## src/rtl/opb_reg_pkg.sv

```systemverilog
// Shared types and helpers for the OPB software register bank.
// Register modes, ack FSM states and the OPB byte-lane merge live here.
package opb_reg_pkg;

    localparam int REG_W    = 32;
    localparam int MAX_REGS = 64;

    typedef enum logic [1:0] {
        MODE_RW    = 2'd0,
        MODE_RO    = 2'd1,
        MODE_PULSE = 2'd2
    } reg_mode_t;

    typedef enum logic {
        ST_IDLE = 1'b0,
        ST_ACK  = 1'b1
    } ack_state_t;

    // be[3] is OPB_BE[0], the most significant byte lane (user bits 31:24).
    function automatic logic [REG_W-1:0] be_merge(
        input logic [REG_W-1:0] old_val,
        input logic [REG_W-1:0] data,
        input logic [3:0]       be
    );
        logic [REG_W-1:0] res;
        res = old_val;
        for (int k = 0; k < 4; k++) begin
            if (be[k]) res[8*k +: 8] = data[8*k +: 8];
        end
        return res;
    endfunction

endpackage

```

## src/rtl/opb_reg_slice.sv

```systemverilog
// One software register slot: read/write with byte enables, self-clearing
// pulse bits, or a read-only status shadow sampled every clock.
module opb_reg_slice
    import opb_reg_pkg::*;
#(
    parameter reg_mode_t MODE = MODE_RW
) (
    input  logic             clk,
    input  logic             rst,
    input  logic             wr_en,
    input  logic [REG_W-1:0] wr_data,
    input  logic [3:0]       be,
    input  logic [REG_W-1:0] status_in,
    output logic [REG_W-1:0] value,
    output logic [REG_W-1:0] data_out,
    output logic             wr_stb
);

    generate
        if (MODE == MODE_RO) begin : g_ro
            logic [REG_W-1:0] status_q;

            always_ff @(posedge clk) begin
                if (rst) status_q <= '0;
                else     status_q <= status_in;
            end

            assign value    = status_q;
            assign data_out = '0;
            assign wr_stb   = 1'b0;
            wire unused_wr = ^{wr_en, wr_data, be};
        end else begin : g_rw
            logic [REG_W-1:0] reg_q;
            logic             stb_q;

            always_ff @(posedge clk) begin
                if (rst) begin
                    reg_q <= '0;
                    stb_q <= 1'b0;
                end else begin
                    stb_q <= wr_en;
                    // Pulse bits live for the single cycle after the write.
                    if (MODE == MODE_PULSE)
                        reg_q <= wr_en ? be_merge('0, wr_data, be) : '0;
                    else if (wr_en)
                        reg_q <= be_merge(reg_q, wr_data, be);
                end
            end

            assign value    = reg_q;
            assign data_out = reg_q;
            assign wr_stb   = stb_q;
            wire unused_status = ^status_in;
        end
    endgenerate

endmodule

```

## src/rtl/opb_register_bank.sv

```systemverilog
// OPB slave with C_NUM_REGS 32-bit software registers. Transfers are acked
// one cycle after the hit; the cycle after an ack never starts a new transfer.
module opb_register_bank
    import opb_reg_pkg::*;
#(
    parameter logic [31:0] C_BASEADDR   = 32'h0108_0000,
    parameter logic [31:0] C_HIGHADDR   = 32'h0108_00FF,
    parameter int          C_OPB_AWIDTH = 32,
    parameter int          C_OPB_DWIDTH = 32,
    parameter int          C_NUM_REGS   = 8,
    parameter logic [63:0] C_RO_MASK    = 64'd0,
    parameter logic [63:0] C_PULSE_MASK = 64'd0,
    parameter string       C_FAMILY     = "virtex5"
) (
    input  logic                        OPB_Clk,
    input  logic                        OPB_Rst,
    input  logic [0:31]                 OPB_ABus,
    input  logic [0:3]                  OPB_BE,
    input  logic [0:31]                 OPB_DBus,
    input  logic                        OPB_RNW,
    input  logic                        OPB_select,
    input  logic                        OPB_seqAddr,
    output logic [0:31]                 Sl_DBus,
    output logic                        Sl_xferAck,
    output logic                        Sl_errAck,
    output logic                        Sl_retry,
    output logic                        Sl_toutSup,
    output logic [32*C_NUM_REGS-1:0]    user_data_out,
    output logic [C_NUM_REGS-1:0]       user_wr_stb,
    input  logic [32*C_NUM_REGS-1:0]    user_data_in
);

    ack_state_t       state;
    logic [31:0]      offset;
    logic [31:0]      idx;
    logic             in_range;
    logic             hit;
    logic [REG_W-1:0] wr_data;
    logic [3:0]       be;
    logic [REG_W-1:0] rd_sel;
    logic [REG_W-1:0] rd_q;
    logic [REG_W-1:0] values [C_NUM_REGS];

    // Big-endian OPB buses map straight onto little-endian user vectors.
    assign wr_data  = OPB_DBus;
    assign be       = OPB_BE;
    assign offset   = OPB_ABus - C_BASEADDR;
    assign idx      = {2'b00, offset[31:2]};
    assign in_range = (OPB_ABus >= C_BASEADDR) && (OPB_ABus <= C_HIGHADDR);
    assign hit      = OPB_select && in_range && (state == ST_IDLE);

    genvar i;
    generate
        for (i = 0; i < C_NUM_REGS; i++) begin : g_slot
            localparam reg_mode_t MODE = C_RO_MASK[i]    ? MODE_RO :
                                         C_PULSE_MASK[i] ? MODE_PULSE : MODE_RW;
            opb_reg_slice #(.MODE(MODE)) u_slice (
                .clk       (OPB_Clk),
                .rst       (OPB_Rst),
                .wr_en     (hit && !OPB_RNW && (idx == 32'(i))),
                .wr_data   (wr_data),
                .be        (be),
                .status_in (user_data_in[32*i +: 32]),
                .value     (values[i]),
                .data_out  (user_data_out[32*i +: 32]),
                .wr_stb    (user_wr_stb[i])
            );
        end
    endgenerate

    // Indices past C_NUM_REGS inside the decoded span read as zero.
    always_comb begin
        rd_sel = '0;
        for (int k = 0; k < C_NUM_REGS; k++) begin
            if (idx == 32'(k)) rd_sel = values[k];
        end
    end

    always_ff @(posedge OPB_Clk) begin
        if (OPB_Rst) begin
            state <= ST_IDLE;
            rd_q  <= '0;
        end else begin
            state <= hit ? ST_ACK : ST_IDLE;
            rd_q  <= (hit && OPB_RNW) ? rd_sel : '0;
        end
    end

    assign Sl_xferAck = (state == ST_ACK);
    assign Sl_DBus    = rd_q;
    assign Sl_errAck  = 1'b0;
    assign Sl_retry   = 1'b0;
    assign Sl_toutSup = 1'b0;

    wire unused_inputs = ^{OPB_seqAddr, offset[1:0]};

endmodule

```

## config.mk

```make
export PLATFORM = ihp-sg13g2
export DESIGN_NAME = opb_register_bank
export DESIGN_NICKNAME = d
export VERILOG_FILES = /design/src/rtl/opb_reg_pkg.sv /design/src/rtl/opb_reg_slice.sv /design/src/rtl/opb_register_bank.sv
export SDC_FILE = /design/constraint.sdc
export NUM_CORES = 1
export LEC_CHECK = 0
export BUFFER_PORTS_ARGS = -buffer_cell sg13g2_buf_1
export CORE_MARGIN = 18
export CORE_UTILIZATION = 46
export DETAILED_ROUTE_END_ITERATION = 16
export GPL_TIMING_DRIVEN = 0
export PLACE_DENSITY = 0.84
export SLEW_MARGIN = 20
export SYNTH_ARGS = -nofsm -noshare
export SYNTH_HDL_FRONTEND = slang
export SYNTH_SLANG_ARGS = --single-unit
```

## constraint.sdc

```tcl
create_clock -name OPB_Clk -period 1.2 [get_ports OPB_Clk]
set_clock_uncertainty 0.05 [all_clocks]
set_input_delay 0 -clock OPB_Clk [delete_from_list [all_inputs] [get_ports OPB_Clk]]
set_output_delay 0 -clock OPB_Clk [all_outputs]
set_load 0.02 [all_outputs]
```

# Word-level counts from Yosys, hierarchy flattened
# Cells that the tools add are included.
# word_totals
ff_bits	297
output_inout_bits	300
input_bits	329
wordCells	111
# op_classes
n_eq_ne	7
order_cmp	2
mux	9
add_sub_neg	1
n_reduce_logical	48
bitwise_logic	2
# op_table
op	count
32-bit 2-to-1 mux	8
30-bit by 3-bit equality test with 1-bit output (second input constant)	4
2-bit AND reduction	32
30-bit by 2-bit equality test with 1-bit output (second input constant)	2
32-bit by 25-bit >= comparator with 1-bit output (second input constant)	1
32-bit by 25-bit <= comparator with 1-bit output (second input constant)	1
32-bit zero test	1
32-bit by 25-bit subtractor with 32-bit output (second input constant)	1
30-bit by 1-bit equality test with 1-bit output (second input constant)	1
1-bit logical AND	13
1-bit inverter	2
2-bit OR reduction	1
1-bit zero test	1
1-bit 2-to-1 mux	1

# Logic depth before layout (Yosys ltp)
# Gate-level depths: netlist of the first run.
# logic_depth
ltp_word	10
depth_mapped	10
depth_no_buf	5

# Hierarchy
# Synthesis of the first run repeated with hierarchy kept, for this count alone.
# hier_totals
hier_cells	1689
area_unflattened_um2	33927.5
# modules_own_cells
mod	seq_area_each_um2	area_each_um2	n_inst	cells_per_inst
opb_reg_slice	1616.6	3514.5	8	178
opb_register_bank	1616.6	5811.5	1	265

# Worst setup path before layout of the first run
# Ideal clock, no wire load.
# synth_timing
kind	flip-flop to flip-flop
startpoint	register state, in the netlist Sl_xferAck
endpoint	register g_slot[7].u_slice.g_rw.reg_q[0]
setup_time_ps	122
t_arrival_ps	1076
t_required_ps	1028
path_stages_with_launch	8
path_buffers	2
setup_slack_ps	-48
period_less_slack_ps	1248
path_cell_list	dfrbpq_1 > inv_1 > nand4_1 > buf_2 > nor3_2 > and3_1 > buf_2 > mux2_1
# synth_via
elab_chain_cells	5
# synth_rtl
item	line_no	rtl
from (decl)	opb_register_bank.sv:33	ack_state_t state;
from (signal assigned)	opb_register_bank.sv:84	state <= hit ? ST_ACK : ST_IDLE;
1-bit inverter	opb_register_bank.sv:50	assign hit = OPB_select && in_range && (state == ST_IDLE);
1-bit logical AND	opb_register_bank.sv:50	
1-bit logical AND (2 in a row)	opb_register_bank.sv:60	.wr_en (hit && !OPB_RNW && (idx == 32'(i))),
2-bit AND reduction (no line)	--	
to (signal assigned)	opb_reg_slice.sv:44	reg_q <= wr_en ? be_merge('0, wr_data, be) : '0;
to (signal assigned)	opb_reg_slice.sv:46	reg_q <= be_merge(reg_q, wr_data, be);
to (decl)	opb_reg_slice.sv:33	logic [REG_W-1:0] reg_q;
# Every way passes these cells.
# A chain may end at the register's enable or synchronous reset.

# Final worst setup path of the first run
# layout_timing
startpoint	register state, in the netlist Sl_xferAck
endpoint	register g_slot[4].u_slice.g_rw.reg_q[6]
# layout_via
elab_chain_cells	5
# layout_rtl
item	line_no
1-bit inverter	opb_register_bank.sv:50
1-bit logical AND	opb_register_bank.sv:50
1-bit logical AND (2 in a row)	opb_register_bank.sv:60
2-bit AND reduction (no line)	--
to (signal assigned)	opb_reg_slice.sv:44
to (signal assigned)	opb_reg_slice.sv:46
to (decl)	opb_reg_slice.sv:33
# Every way passes these cells.

==> results.txt, run 1 <==
----------------------------------------------------
[Timing]
  Worst slew margin relative to its limit ... 0.815
  Number of max-fanout violations in the final report ... 0
  Upper clock frequency limit ... between 600 and 700 MHz
  Period Utilization, post-route ... 1.35
  Post-route setup TNS ... -89.71 ns
  Slew of the pin with the lowest slew margin ... 0.464 ns
  Shortest period the worst path allows ... ~1.6 ns
  Final setup viols ... ~300
  Setup repair after global routing missed its margin ... yes
  Max-slew violation total from the final report ... 0
  Count of final hold-check violations ... 0
  Crit path setup slack, layout ... -0.415 ns

[Setup path]
  Category of the critical setup timing path ... flop to flop
  Startpoint type of the worst setup path ... flop
  WP data required ... 1.33 ns
  Crit path cell chain ... inv_2 -> nand4_1 -> buf_2 -> or3_2 -> buf_8 -> buf_16 -> buf_16 -> buf_16 -> o21ai_1 -> a21oi_2
  Reg-to-reg setup timing slack ... -0.41 ns
  Slowest-stage cell, CP ... or3_2
  Critical Path End Type ... flop
  Slowest stage delay, CP ... about 0.22 ns
  Worst reg2reg endpoint ... g_slot[4].u_slice.data_out[6]
  Cell with the most instances on the worst path ... buf_16
  Data arrival time at the worst-slack endpoint ... 1.75 ns
  FF-to-FF Start ... Sl_xferAck
  Worst Reg2Reg Path Length in Cells ... 10
  Worst Path Buf+Inv ... 6
  Largest driver fanout on the critical path ... 8
  Kind of cell with the highest combined delay on the critical path ... buffers and inverters

[Floorplanning]
  Tap cells ... 0
  Number of core rows ... 65
  I/O pins ... 629
  Width of the die ... approximately 280 um
  Full die area ... 80800 um^2
  DIE HEIGHT ... between 200 and 300 um
  Area of the placeable core ... approximately 61000 um^2
  Starting density of the core ... 0.466

[CTS]
  CTS tree ... done
  Clock net sink count ... a little under 300
  Maximum level of the CTS H-tree ... 3
  TritonCTS Buffers ... 47
  Clock edge transition at the registers on the reported setup and hold paths ... 0.03 ns
  Cell at the root of the clock tree ... buf_8
  Clock latency on the worst-skew pair ... between 0.3 and 0.4 ns
  Worst-case clock buffer depth ... 3

[Status]
  Violated checks ... negative setup slack
  Result of the run ... finished with violations

[Cells and area]
  Nets ... 2805
  Commonest non-fill, non-tap cells in the layout ... buf_1, tiehi, dfrbpq_1, nor2b_1, mux2_1
  Cell area after layout ... ~39000 um^2
  Synthesis-to-layout area growth ... 37.7%
  Most common cell after layout, fill and taps aside ... buf_1
  Diode count ... 0
  Fraction of the core area covered by cells at the end of the flow ... 0.642
  Share of final-layout standard cells stronger than drive strength 1 ... 0.104

[Synth]
  Number of different library cells in the post-synthesis netlist ... 31
  Dominant cells by area after synthesis ... dfrbpq_1, mux2_1, nor2b_1, a21oi_1, nand3_1
  Count of state elements after synthesis ... 297
  Share of Yosys cell area claimed by the top area cell type ... 0.513
  Cell taking the most area after synthesis ... dfrbpq_1
  Syn_area_per_cell ... about 18 um^2
  Portion of the post-synthesis area used by sequential elements ... 0.513
  Number of standard cells after synthesis ... 1582
  Synthesized area ... 28400 um^2
  Yosys warnings ... 1

[Route]
  Number of search-and-repair iterations in the first detailed-routing pass ... 5
  Detailed-routed wire length on Metal4 ... about 16000 um
  Iteration-0 DRC count of the detailed router ... 1774
  DRT antenna net count ... 0
  Average via count per standard cell ... between 6 and 7
  Post-route DRC ... 0
  Routed wire length on Metal3 ... around 51000 um
  Uppermost signal routing layer after detailed routing ... Metal5
  Metal2 wire length ... approximately 42000 um
  Final routed wire length divided by cell count ... around 45 um
  Via count of the routed design ... ~17000
  Routed wire length ... between 100000 and 150000 um

[Placed design]
  DP Wirelength ... 87200 um
  Number of port buffers ... approximately 360
  GP Congestion ... roughly 0.58
  Post-detailed-placement cell area ... 34000 um^2
  Pre-CTS worst setup slack ... -1.18 ns

[GRT]
  Initial antenna violation count ... 0
  Sum of overflow across all layers after global routing ... 0
  Number of global-route vias before repair ... about 16000
  Global-route wire length before repair ... between 100000 and 150000 um
  GRT Overall Usage ... 0.173
  Pin count of the biggest net entering global routing ... 9

[Flow run]
  Max-cap viol count ... 0

[Power]
  LEAKAGE ... approximately 1700 nW
  Largest voltage drop on the vdd net ... 12900 uV
  Overall power consumption ... roughly 23 mW
  Pwr Density ... 588 nW/um^2

[Hold path]
  Source of the worst hold timing path ... OPB_ABus[12]
  End point of the worst hold path ... Sl_xferAck
  Type of the tightest min-delay check ... input pin to flop
  Worst Hold Path Cells ... 3

----------------------------------------------------
[worst min-delay path, cell delays in order]
cell and delay, ns:
buf_1 0.13, o21ai_1 0.12, and2_2 0.12
[cells in the mapped netlist]
| master | n |
|---|---|
| a21oi_1 | 158 |
| a221oi_1 | 32 |
| a22oi_1 | 5 |
| and2_1 | 74 |
| and3_1 | 6 |
| and4_1 | 9 |
| buf_1 | 113 |
| buf_2 | 39 |
| buf_4 | 20 |
| buf_8 | 1 |
| dfrbpq_1 | 297 |
| inv_1 | 4 |
| mux2_1 | 203 |
| nand2_1 | 25 |
| nand2b_1 | 1 |
| nand3_1 | 127 |
| nand3b_1 | 20 |
| nand4_1 | 13 |
| nor2_1 | 38 |
| nor2_2 | 2 |
| nor2b_1 | 225 |
| nor3_1 | 38 |
| nor3_2 | 5 |
| nor4_1 | 4 |
| nor4_2 | 6 |
| o21ai_1 | 104 |
| or2_1 | 1 |
| or3_1 | 3 |
| or4_1 | 7 |
| tiehi | 1 |
| tielo | 1 |
[report_power, final]
part | switching [mW] | internal, mW
clock | 3.10 | 5.50
combinational | 0.698 | 0.228
sequential | 0.000000344 | 13.4
total | 3.80 | 19.1
[how the worst max path moves through the flow]
stage                             from                             end  slack (ns)  cells past startpoint
after global placement    OPB_ABus[17]                     Sl_DBus[11]       -0.73                      8
after detailed placement  OPB_ABus[17]                     Sl_DBus[27]       -1.18                     10
after floorplan             Sl_xferAck  g_slot[5].u_slice.data_out[26]       -0.01                      8
after CTS                   Sl_xferAck   g_slot[7].u_slice.data_out[4]       -0.33                      9
final                       Sl_xferAck   g_slot[4].u_slice.data_out[6]       -0.41                     10
after global routing        Sl_xferAck   g_slot[4].u_slice.data_out[6]       -0.46                     12
[what timing repair did]
action / in CTS / in global routing
resized for setup: 213 / 43
setup buffers: 38 / 14
hold buffers: 33 / 0
pin swaps: 125 / 16
setup endpoints to repair: 291 / 297
hold endpoints to repair: 71 / 0
[flip-flops by register name, indices dropped and copies added, names as in the netlist]
| register | count |
|---|---|
| Sl_DBus | 32 |
| Sl_xferAck | 1 |
| g_slot.u_slice.data_out | 256 |
| g_slot.u_slice.wr_stb | 8 |
[layout make-up]
type | instances | area (um^2)
Buffer | 171 | 2090
Inverter | 4 | 23.6
Sequential cell | 297 | 14600
Clock buffer | 50 | 2070
Clock inverter | 1 | 5.44
Multi-Input combinational cell | 1106 | 12500
Timing Repair Buffer | 549 | 5590
Fill cell | 2869 | 21800
Tie cell | 300 | 2180
[logic make-up (layout without fill, tap and decap cells)]
family / after synthesis / after routing / synth area share
AOI/OAI and AO/OA: 299 / 299 / 0.102
buffers and inverters: 177 / 775 / 0.0532
DFF: 297 / 297 / 0.513
muxes: 203 / 203 / 0.130
other: 2 / 300 / 0.000512
and+or+nand+nor: 604 / 604 / 0.201
[routing by layer]
| metal | up-vias | GRT usage |
|---|---|---|
| Metal2 | 7714 | 0.366 |
| Metal5 | - | 0.00204 |
| Metal3 | 1556 | 0.288 |
| Metal1 | 7274 | - |
| Metal4 | 114 | 0.0477 |
[metrics by stage]
step           std cells  hold WS, ns
2_1_floorplan       1880       0.0639
3_3_place_gp        2239        0.165
3_5_place_dp        2348        0.164
4_1_cts             2469       0.0166
5_1_grt             2478       0.0235
6_report            2478       0.0542
Power figures use the tool's default switching activity.
==> run 2: changes to the inputs <==
--- a/config.mk
+++ b/config.mk
@@ -7,11 +7,12 @@
 export LEC_CHECK = 0
 export BUFFER_PORTS_ARGS = -buffer_cell sg13g2_buf_1
 export CORE_MARGIN = 18
-export CORE_UTILIZATION = 46
+export CORE_UTILIZATION = 49
 export DETAILED_ROUTE_END_ITERATION = 16
 export GPL_TIMING_DRIVEN = 0
-export PLACE_DENSITY = 0.84
+export PLACE_DENSITY = 0.86
 export SLEW_MARGIN = 20
 export SYNTH_ARGS = -nofsm -noshare
 export SYNTH_HDL_FRONTEND = slang
+export SYNTH_HIERARCHICAL = 1
 export SYNTH_SLANG_ARGS = --single-unit
==> results.txt, run 2 <==
----------------------------------------------------
[Route]
  Routed wire length on Metal3 ... 45200 um
  Via count of the routed design ... about 14000
  Post-route DRC ... 0
  Iteration-0 DRC count of the detailed router ... ~800
  Routed wire length ... approximately 94000 um
  Average via count per standard cell ... about 5.6
  Metal2 wire length ... 44500 um
  DRT antenna net count ... 0
  Number of search-and-repair iterations in the first detailed-routing pass ... 5
  Final routed wire length divided by cell count ... roughly 37 um
  Detailed-routed wire length on Metal4 ... 4480 um

[Cells and area]
  Share of final-layout standard cells stronger than drive strength 1 ... 0.259
  Diode count ... 0
  Area taken by multi-input logic gates ... between 10000 and 15000 um^2
  Flip-flop count of the largest register, all copies and words added ... approximately 260
  Commonest non-fill, non-tap cells in the layout ... buf_1, nor2b_2, tiehi, dfrbpq_1, mux2_1
  Count of filler cells inserted in the layout ... between 3000 and 4000
  Fraction of the core area covered by cells at the end of the flow ... 0.618
  Total area of sequential cells ... between 10000 and 15000 um^2
  Nets ... between 2000 and 3000
  Synthesis-to-layout area growth ... 24.7%
  Most common cell after layout, fill and taps aside ... buf_1

[Synth]
  Number of standard cells after synthesis ... between 1500 and 2000
  Syn_area_per_cell ... 20.1 um^2
  Synthesized area ... around 34000 um^2
  Portion of the post-synthesis area used by sequential elements ... 0.429
  Top FF cell, synth ... dfrbpq_1
  Library cell with the highest instance count after synthesis ... nor2b_2
  Yosys warnings ... 11
  Top cells by count, synth ... nor2b_2, dfrbpq_1, buf_1
  Number of different library cells in the post-synthesis netlist ... 29
  Share of Yosys cell area claimed by the top area cell type ... 0.429
  Count of state elements after synthesis ... between 200 and 300
  Dominant cells by area after synthesis ... dfrbpq_1, nor2b_2, mux2_1, mux4_1, buf_1
  Cell taking the most area after synthesis ... dfrbpq_1

[Power]
  Largest voltage drop on the vdd net ... roughly 7600 uV
  Pwr Density ... between 500 and 600 nW/um^2
  Overall power consumption ... between 20 and 25 mW
  LEAKAGE ... 1960 nW

[Floorplanning]
  I/O pins ... 629
  Starting density of the core ... 0.495
  Full die area ... 89500 um^2
  Area of the placeable core ... 68500 um^2
  Width of the die ... between 200 and 300 um
  DIE HEIGHT ... ~300 um
  Tap cells ... 0
  Number of core rows ... between 60 and 70

[CTS]
  Maximum level of the CTS H-tree ... 3
  TritonCTS Buffers ... 47
  Worst-case clock buffer depth ... 3
  CTS tree ... done
  Cell at the root of the clock tree ... buf_8
  Clock net sink count ... between 200 and 300
  Clock latency on the worst-skew pair ... between 0.3 and 0.4 ns
  Clock edge transition at the registers on the reported setup and hold paths ... 0.03 ns

[Status]
  Violated checks ... negative setup slack
  Result of the run ... finished with violations

[Setup path]
  Worst Reg2Reg Path Length in Cells ... 9
  Data arrival time at the worst-slack endpoint ... ~1.8 ns
  Startpoint type of the worst setup path ... flop
  Crit path cell chain ... nand2b_1 -> nor4_2 -> nand3_1 -> buf_8 -> nor4_2 -> buf_8 -> and2_2 -> buf_16 -> mux2_1
  Largest driver fanout on the critical path ... 8
  Worst reg2reg endpoint ... g_slot[5].u_slice/data_out[17]
  Slowest-stage cell, CP ... nand3_1
  WP data required ... 1.35 ns
  Category of the critical setup timing path ... flop to flop
  Reg-to-reg setup timing slack ... -0.48 ns
  Critical Path End Type ... flop
  FF-to-FF Start ... Sl_xferAck
  Slowest stage delay, CP ... approximately 0.22 ns

[Hold path]
  Type of the tightest min-delay check ... input pin to flop
  Worst Hold Path Cells ... 3
  End point of the worst hold path ... g_slot[6].u_slice/data_out[17]
  Source of the worst hold timing path ... OPB_DBus[14]

[Flow run]
  Max-cap viol count ... 0

[Timing]
  Count of final hold-check violations ... 0
  Number of max-fanout violations in the final report ... 0
  Slew of the pin with the lowest slew margin ... ~0.5 ns
  Worst slew margin relative to its limit ... 0.800
  Final setup viols ... 292
  Upper clock frequency limit ... around 600 MHz
  Max-slew violation total from the final report ... 0
  Period Utilization, post-route ... 1.40
  Crit path setup slack, layout ... -0.476 ns
  Setup repair after global routing missed its margin ... yes
  Shortest period the worst path allows ... approximately 1.7 ns

[GRT]
  Sum of overflow across all layers after global routing ... 0
  Pin count of the biggest net entering global routing ... 9
  Number of global-route vias before repair ... around 14000
  GRT Overall Usage ... 0.135
  Initial antenna violation count ... 0
  Global-route wire length before repair ... about 130000 um

[Placed design]
  GP Congestion ... between 0.5 and 0.6
  Number of port buffers ... between 300 and 400
  DP Wirelength ... 75900 um

----------------------------------------------------
run 2: cell types whose count changed in the layout (fill, tap and decap cells not counted), moves of 53 or more:
cell / previous run / this run
nand3_1: 127 / 1
mux4_1: 0 / 64
nor2b_2: 0 / 394
and2_1: 73 / 0
buf_1: 540 / 713
mux2_1: 203 / 256
nor2b_1: 225 / 160
o21ai_1: 104 / 0
a21oi_1: 123 / 32
run 2: final cells by class:
| cell class | instances | area share |
|---|---|---|
| flip-flops and latches | 297 | 0.344 |
| clock buffers | 50 | 0.0490 |
| inverters | 1 | 0.000129 |
| clock inverters | 1 | 0.000129 |
| tie cells | 300 | 0.0514 |
| plain buffers | 374 | 0.103 |
| repair buffers | 490 | 0.0986 |
| multi-input cells | 1005 | 0.354 |
run 2: where the power goes:
part	internal, mW	switching, mW
Combinational	0.854	0.880
Sequential	13.4	0.000000295
Clock	5.50	3.08
Total	19.8	3.96
run 2: logic make-up after synthesis:
group / count (synthesis) / synth area share
other cells: 10 / 0.00214
mux: 320 / 0.209
buf+inv: 377 / 0.130
xor+xnor: 1 / 0.000428
simple gates: 652 / 0.221
flops: 297 / 0.429
compound gates: 32 / 0.00856
run 2: worst max-delay path: cells and delay by family (launching register included):
kind	cells	cell delay (ns)
buffers and inverters	3	0.38
DFF	1	0.18
muxes	1	0.16
and+or+nand+nor	5	0.78
run 2: worst max-delay path by stage:
stage / slack, ns / endpoint / cells after the start / from
global placement: -0.70 / g_slot[4].u_slice/data_out[4] / 9 / OPB_ABus[0]
global route: -0.56 / g_slot[4].u_slice/data_out[7] / 9 / Sl_xferAck
floorplan: -0.12 / g_slot[0].u_slice/data_out[0] / 8 / Sl_xferAck
finish: -0.48 / g_slot[5].u_slice/data_out[17] / 9 / Sl_xferAck
CTS: -0.41 / g_slot[7].u_slice/data_out[18] / 9 / Sl_xferAck
detailed placement: -1.13 / g_slot[2].u_slice/data_out[14] / 10 / OPB_ABus[28]
run 2: timing repair:
item	4_1_cts	5_1_grt
setup buffers	23	7
hold buffers	16	0
setup endpoints to repair	289	294
pin swaps	19	23
gates resized for setup	31	16
endpoints found under the hold margin	73	0
run 2: per-stage QoR:
stage | setup WS [ns] | instances | cell area [um^2] | hold WS, ns | setup TNS [ns]
final | -0.476 | 2518 | 42300 | 0.0334 | -109.30
after CTS | -0.412 | 2514 | 42200 | -0.0568 | -103.51
after floorplan | -0.123 | 1979 | 36100 | 0.00872 | -31.47
after global placement | -0.699 | 2342 | 38800 | 0.164 | -166.62
after global routing | -0.561 | 2518 | 42300 | 0.00699 | -134.30
after detailed placement | -1.13 | 2425 | 39400 | 0.175 | -284.27
run 2: layer usage:
layer / share of wire / vias to the layer above / GRT usage
Metal1: - / 6981 / -
Metal2: 0.47 / 6489 / 0.304
Metal3: 0.48 / 527 / 0.233
Metal4: 0.048 / 2 / 0.0108
Metal5: 0.00036 / - / 0
==> run 3: changes to the inputs <==
--- a/config.mk
+++ b/config.mk
@@ -9,7 +9,6 @@
 export CORE_MARGIN = 18
 export CORE_UTILIZATION = 49
 export DETAILED_ROUTE_END_ITERATION = 16
-export GPL_TIMING_DRIVEN = 0
 export PLACE_DENSITY = 0.86
 export SLEW_MARGIN = 20
 export SYNTH_ARGS = -nofsm -noshare
==> results.txt, run 3 (synthesis gave the netlist of run 2 again) <==
----------------------------------------------------
[Status]
  Result of the run ... finished with violations
  Violated checks ... negative hold slack, negative setup slack

[CTS]
  Post-CTS Hold Fix Bufs ... 11
  Clock net sink count ... slightly below 300
  Cell at the root of the clock tree ... buf_8
  Clock edge transition at the registers on the reported setup and hold paths ... ~0.03 ns
  Worst-case clock buffer depth ... 3
  Clock latency on the worst-skew pair ... roughly 0.32 ns
  CTS tree ... done
  TritonCTS Buffers ... between 40 and 50
  Maximum level of the CTS H-tree ... 3

[Timing]
  Shortest period the worst path allows ... between 1.5 and 2 ns
  Max-slew violation total from the final report ... 0
  Count of final hold-check violations ... 1
  Crit path setup slack, layout ... -0.443 ns
  Final setup viols ... around 260
  Upper clock frequency limit ... 609 MHz
  Number of max-fanout violations in the final report ... 0
  Slew of the pin with the lowest slew margin ... a little under 0.3 ns
  Worst slew margin relative to its limit ... 0.885
  Setup repair after global routing missed its margin ... yes
  Period Utilization, post-route ... 1.37
  Worst Hold Slack ... -0.0819 ns

[Cells and area]
  Synthesis-to-layout area growth ... 16.1%
  Count of placed standard cells in the final layout, fillers left out ... 2216
  Nets ... 2543
  Cell area after layout ... slightly below 40000 um^2
  Commonest non-fill, non-tap cells in the layout ... buf_1, nor2b_2, tiehi, dfrbpq_1, mux2_1
  Diode count ... 0
  Flip-flop count of the largest register, all copies and words added ... 256
  Share of final-layout standard cells stronger than drive strength 1 ... 0.277
  Most common cell after layout, fill and taps aside ... buf_1
  Fraction of the core area covered by cells at the end of the flow ... 0.575

[GRT]
  Initial antenna violation count ... 0
  GRT Metal2 Usage ... 0.253
  Metal3 Usage GRT ... 0.182
  Global-route layer with the greatest usage ... Metal2
  Global-route wire length before repair ... 109000 um
  Sum of overflow across all layers after global routing ... 0
  Number of global-route vias before repair ... between 10000 and 15000
  Pin count of the biggest net entering global routing ... 9
  GRT Overall Usage ... 0.108
  Metal4 layer usage reported by global route ... 0.00225

[Route]
  Routed wire length ... 74700 um
  DRT antenna net count ... 0
  Final routed wire length divided by cell count ... ~34 um
  Metal2 wire length ... around 38000 um
  Post-route DRC ... 0
  Routed wire length on Metal3 ... around 35000 um
  Average via count per standard cell ... 5.52
  Iteration-0 DRC count of the detailed router ... ~650
  Number of search-and-repair iterations in the first detailed-routing pass ... 4
  Detailed-routed wire length on Metal4 ... around 1400 um
  Via count of the routed design ... between 10000 and 15000

[Setup path]
  Category of the critical setup timing path ... flop to flop
  Largest driver fanout on the critical path ... 8
  Startpoint type of the worst setup path ... flop
  Critical Path End Type ... flop
  WP data required ... between 1 and 1.5 ns
  Data arrival time at the worst-slack endpoint ... between 1.5 and 2 ns
  Reg-to-reg setup timing slack ... -0.44 ns

[Power]
  Largest voltage drop on the vdd net ... about 26000 uV
  Sequential cell fraction of total power ... 0.573
  Internal power component ... a little under 20 mW
  Comb pwr share ... 0.063
  Overall power consumption ... around 23 mW
  Share of total power consumed by net switching ... 0.158
  Pwr Density ... between 500 and 600 nW/um^2
  Clock share of power ... 0.364
  LEAKAGE ... 2120 nW
  Sw power ... 3.70 mW

[Floorplanning]
  Tap cells ... 0
  Width of the die ... approximately 300 um
  Starting density of the core ... 0.495
  Full die area ... 89500 um^2
  Area of the placeable core ... 68500 um^2
  Number of core rows ... 69
  I/O pins ... about 630
  DIE HEIGHT ... roughly 300 um

[Placed design]
  GP Congestion ... about 0.57
  DP Wirelength ... about 60000 um
  Post-detailed-placement cell area ... ~37000 um^2
  # placed instances ... about 2100
  Number of port buffers ... between 300 and 400

[Hold path]
  Type of the tightest min-delay check ... input pin to flop

[Flow run]
  Max-cap viol count ... 0

----------------------------------------------------
run 3: changes by cell type in the layout (fill, tap and decap cells not counted):
cell / before / now
buf_1: 713 / 455
buf_2: 27 / 29
buf_4: 10 / 12
buf_8: 89 / 46
dlygate4sd3_1: 16 / 11
nor2_1: 4 / 2
nor2_2: 30 / 32
nor2b_1: 160 / 162
nor2b_2: 394 / 392
run 3: final timing paths:
path	cells past startpoint	endpoint	start
worst min-delay path	5	Sl_xferAck	OPB_ABus[11]
worst max register to register	8	g_slot[2].u_slice/data_out[15]	Sl_xferAck
worst min register to register	2	g_slot[1].u_slice/data_out[15]	g_slot[1].u_slice/data_out[15]
worst max-delay path	8	g_slot[2].u_slice/data_out[15]	Sl_xferAck
run 3: worst max-delay path, stage by stage, from the launching register on:
cell and delay, ns:
dfrbpq_2 0.18, nand2b_1 0.09, nor4_2 0.12, nand3_1 0.20, buf_4 0.17, nor4_2 0.14
buf_2 0.15, and2_2 0.21, mux2_1 0.20
run 3: power groups by stage:
| stage | Combinational, mW | Sequential (mW) | Clock, mW |
|---|---|---|---|
| after floorplan | 1.15 | 13.5 | 0 |
| after global placement | 1.37 | 13.5 | 0 |
| after detailed placement | 1.41 | 13.5 | 0 |
| after CTS | 1.44 | 13.4 | 8.54 |
| after global routing | 1.57 | 13.4 | 8.90 |
| final | 1.47 | 13.4 | 8.51 |
run 3: cell type report:
cell class / instances / area [um^2]
timing repair buffer: 562 / 5610
inverter: 1 / 5.44
clock buffer: 50 / 2070
fill: 3385 / 29100
tie: 300 / 2180
sequential: 297 / 14600
multi-input combinational: 1005 / 15000
clock inverter: 1 / 5.44
run 3: layer usage:
layer	up-vias	share of wire
Metal5	-	0.00011
Metal4	2	0.019
Metal3	199	0.47
Metal2	5653	0.51
Metal1	6378	-
run 3: through the flow:
stage	setup WS, ns	setup TNS [ns]	hold slack (ns)
after CTS	-0.424	-90.54	-0.109
after global routing	-0.526	-119.53	-0.0936
after global placement	-0.428	-102.62	0.209
final	-0.443	-100.44	-0.0819
after floorplan	-0.123	-31.47	0.00872
after detailed placement	-0.459	-102.20	0.209
run 3: repair_timing:
| item | 4_1_cts | 5_1_grt |
|---|---|---|
| setup endpoints to repair | 272 | 295 |
| gates cloned | 0 | 0 |
| setup buffers | 5 | 3 |
| hold endpoints to repair | 43 | 1 |
| gates resized for setup | 6 | 13 |
| pin swaps | 1 | 31 |
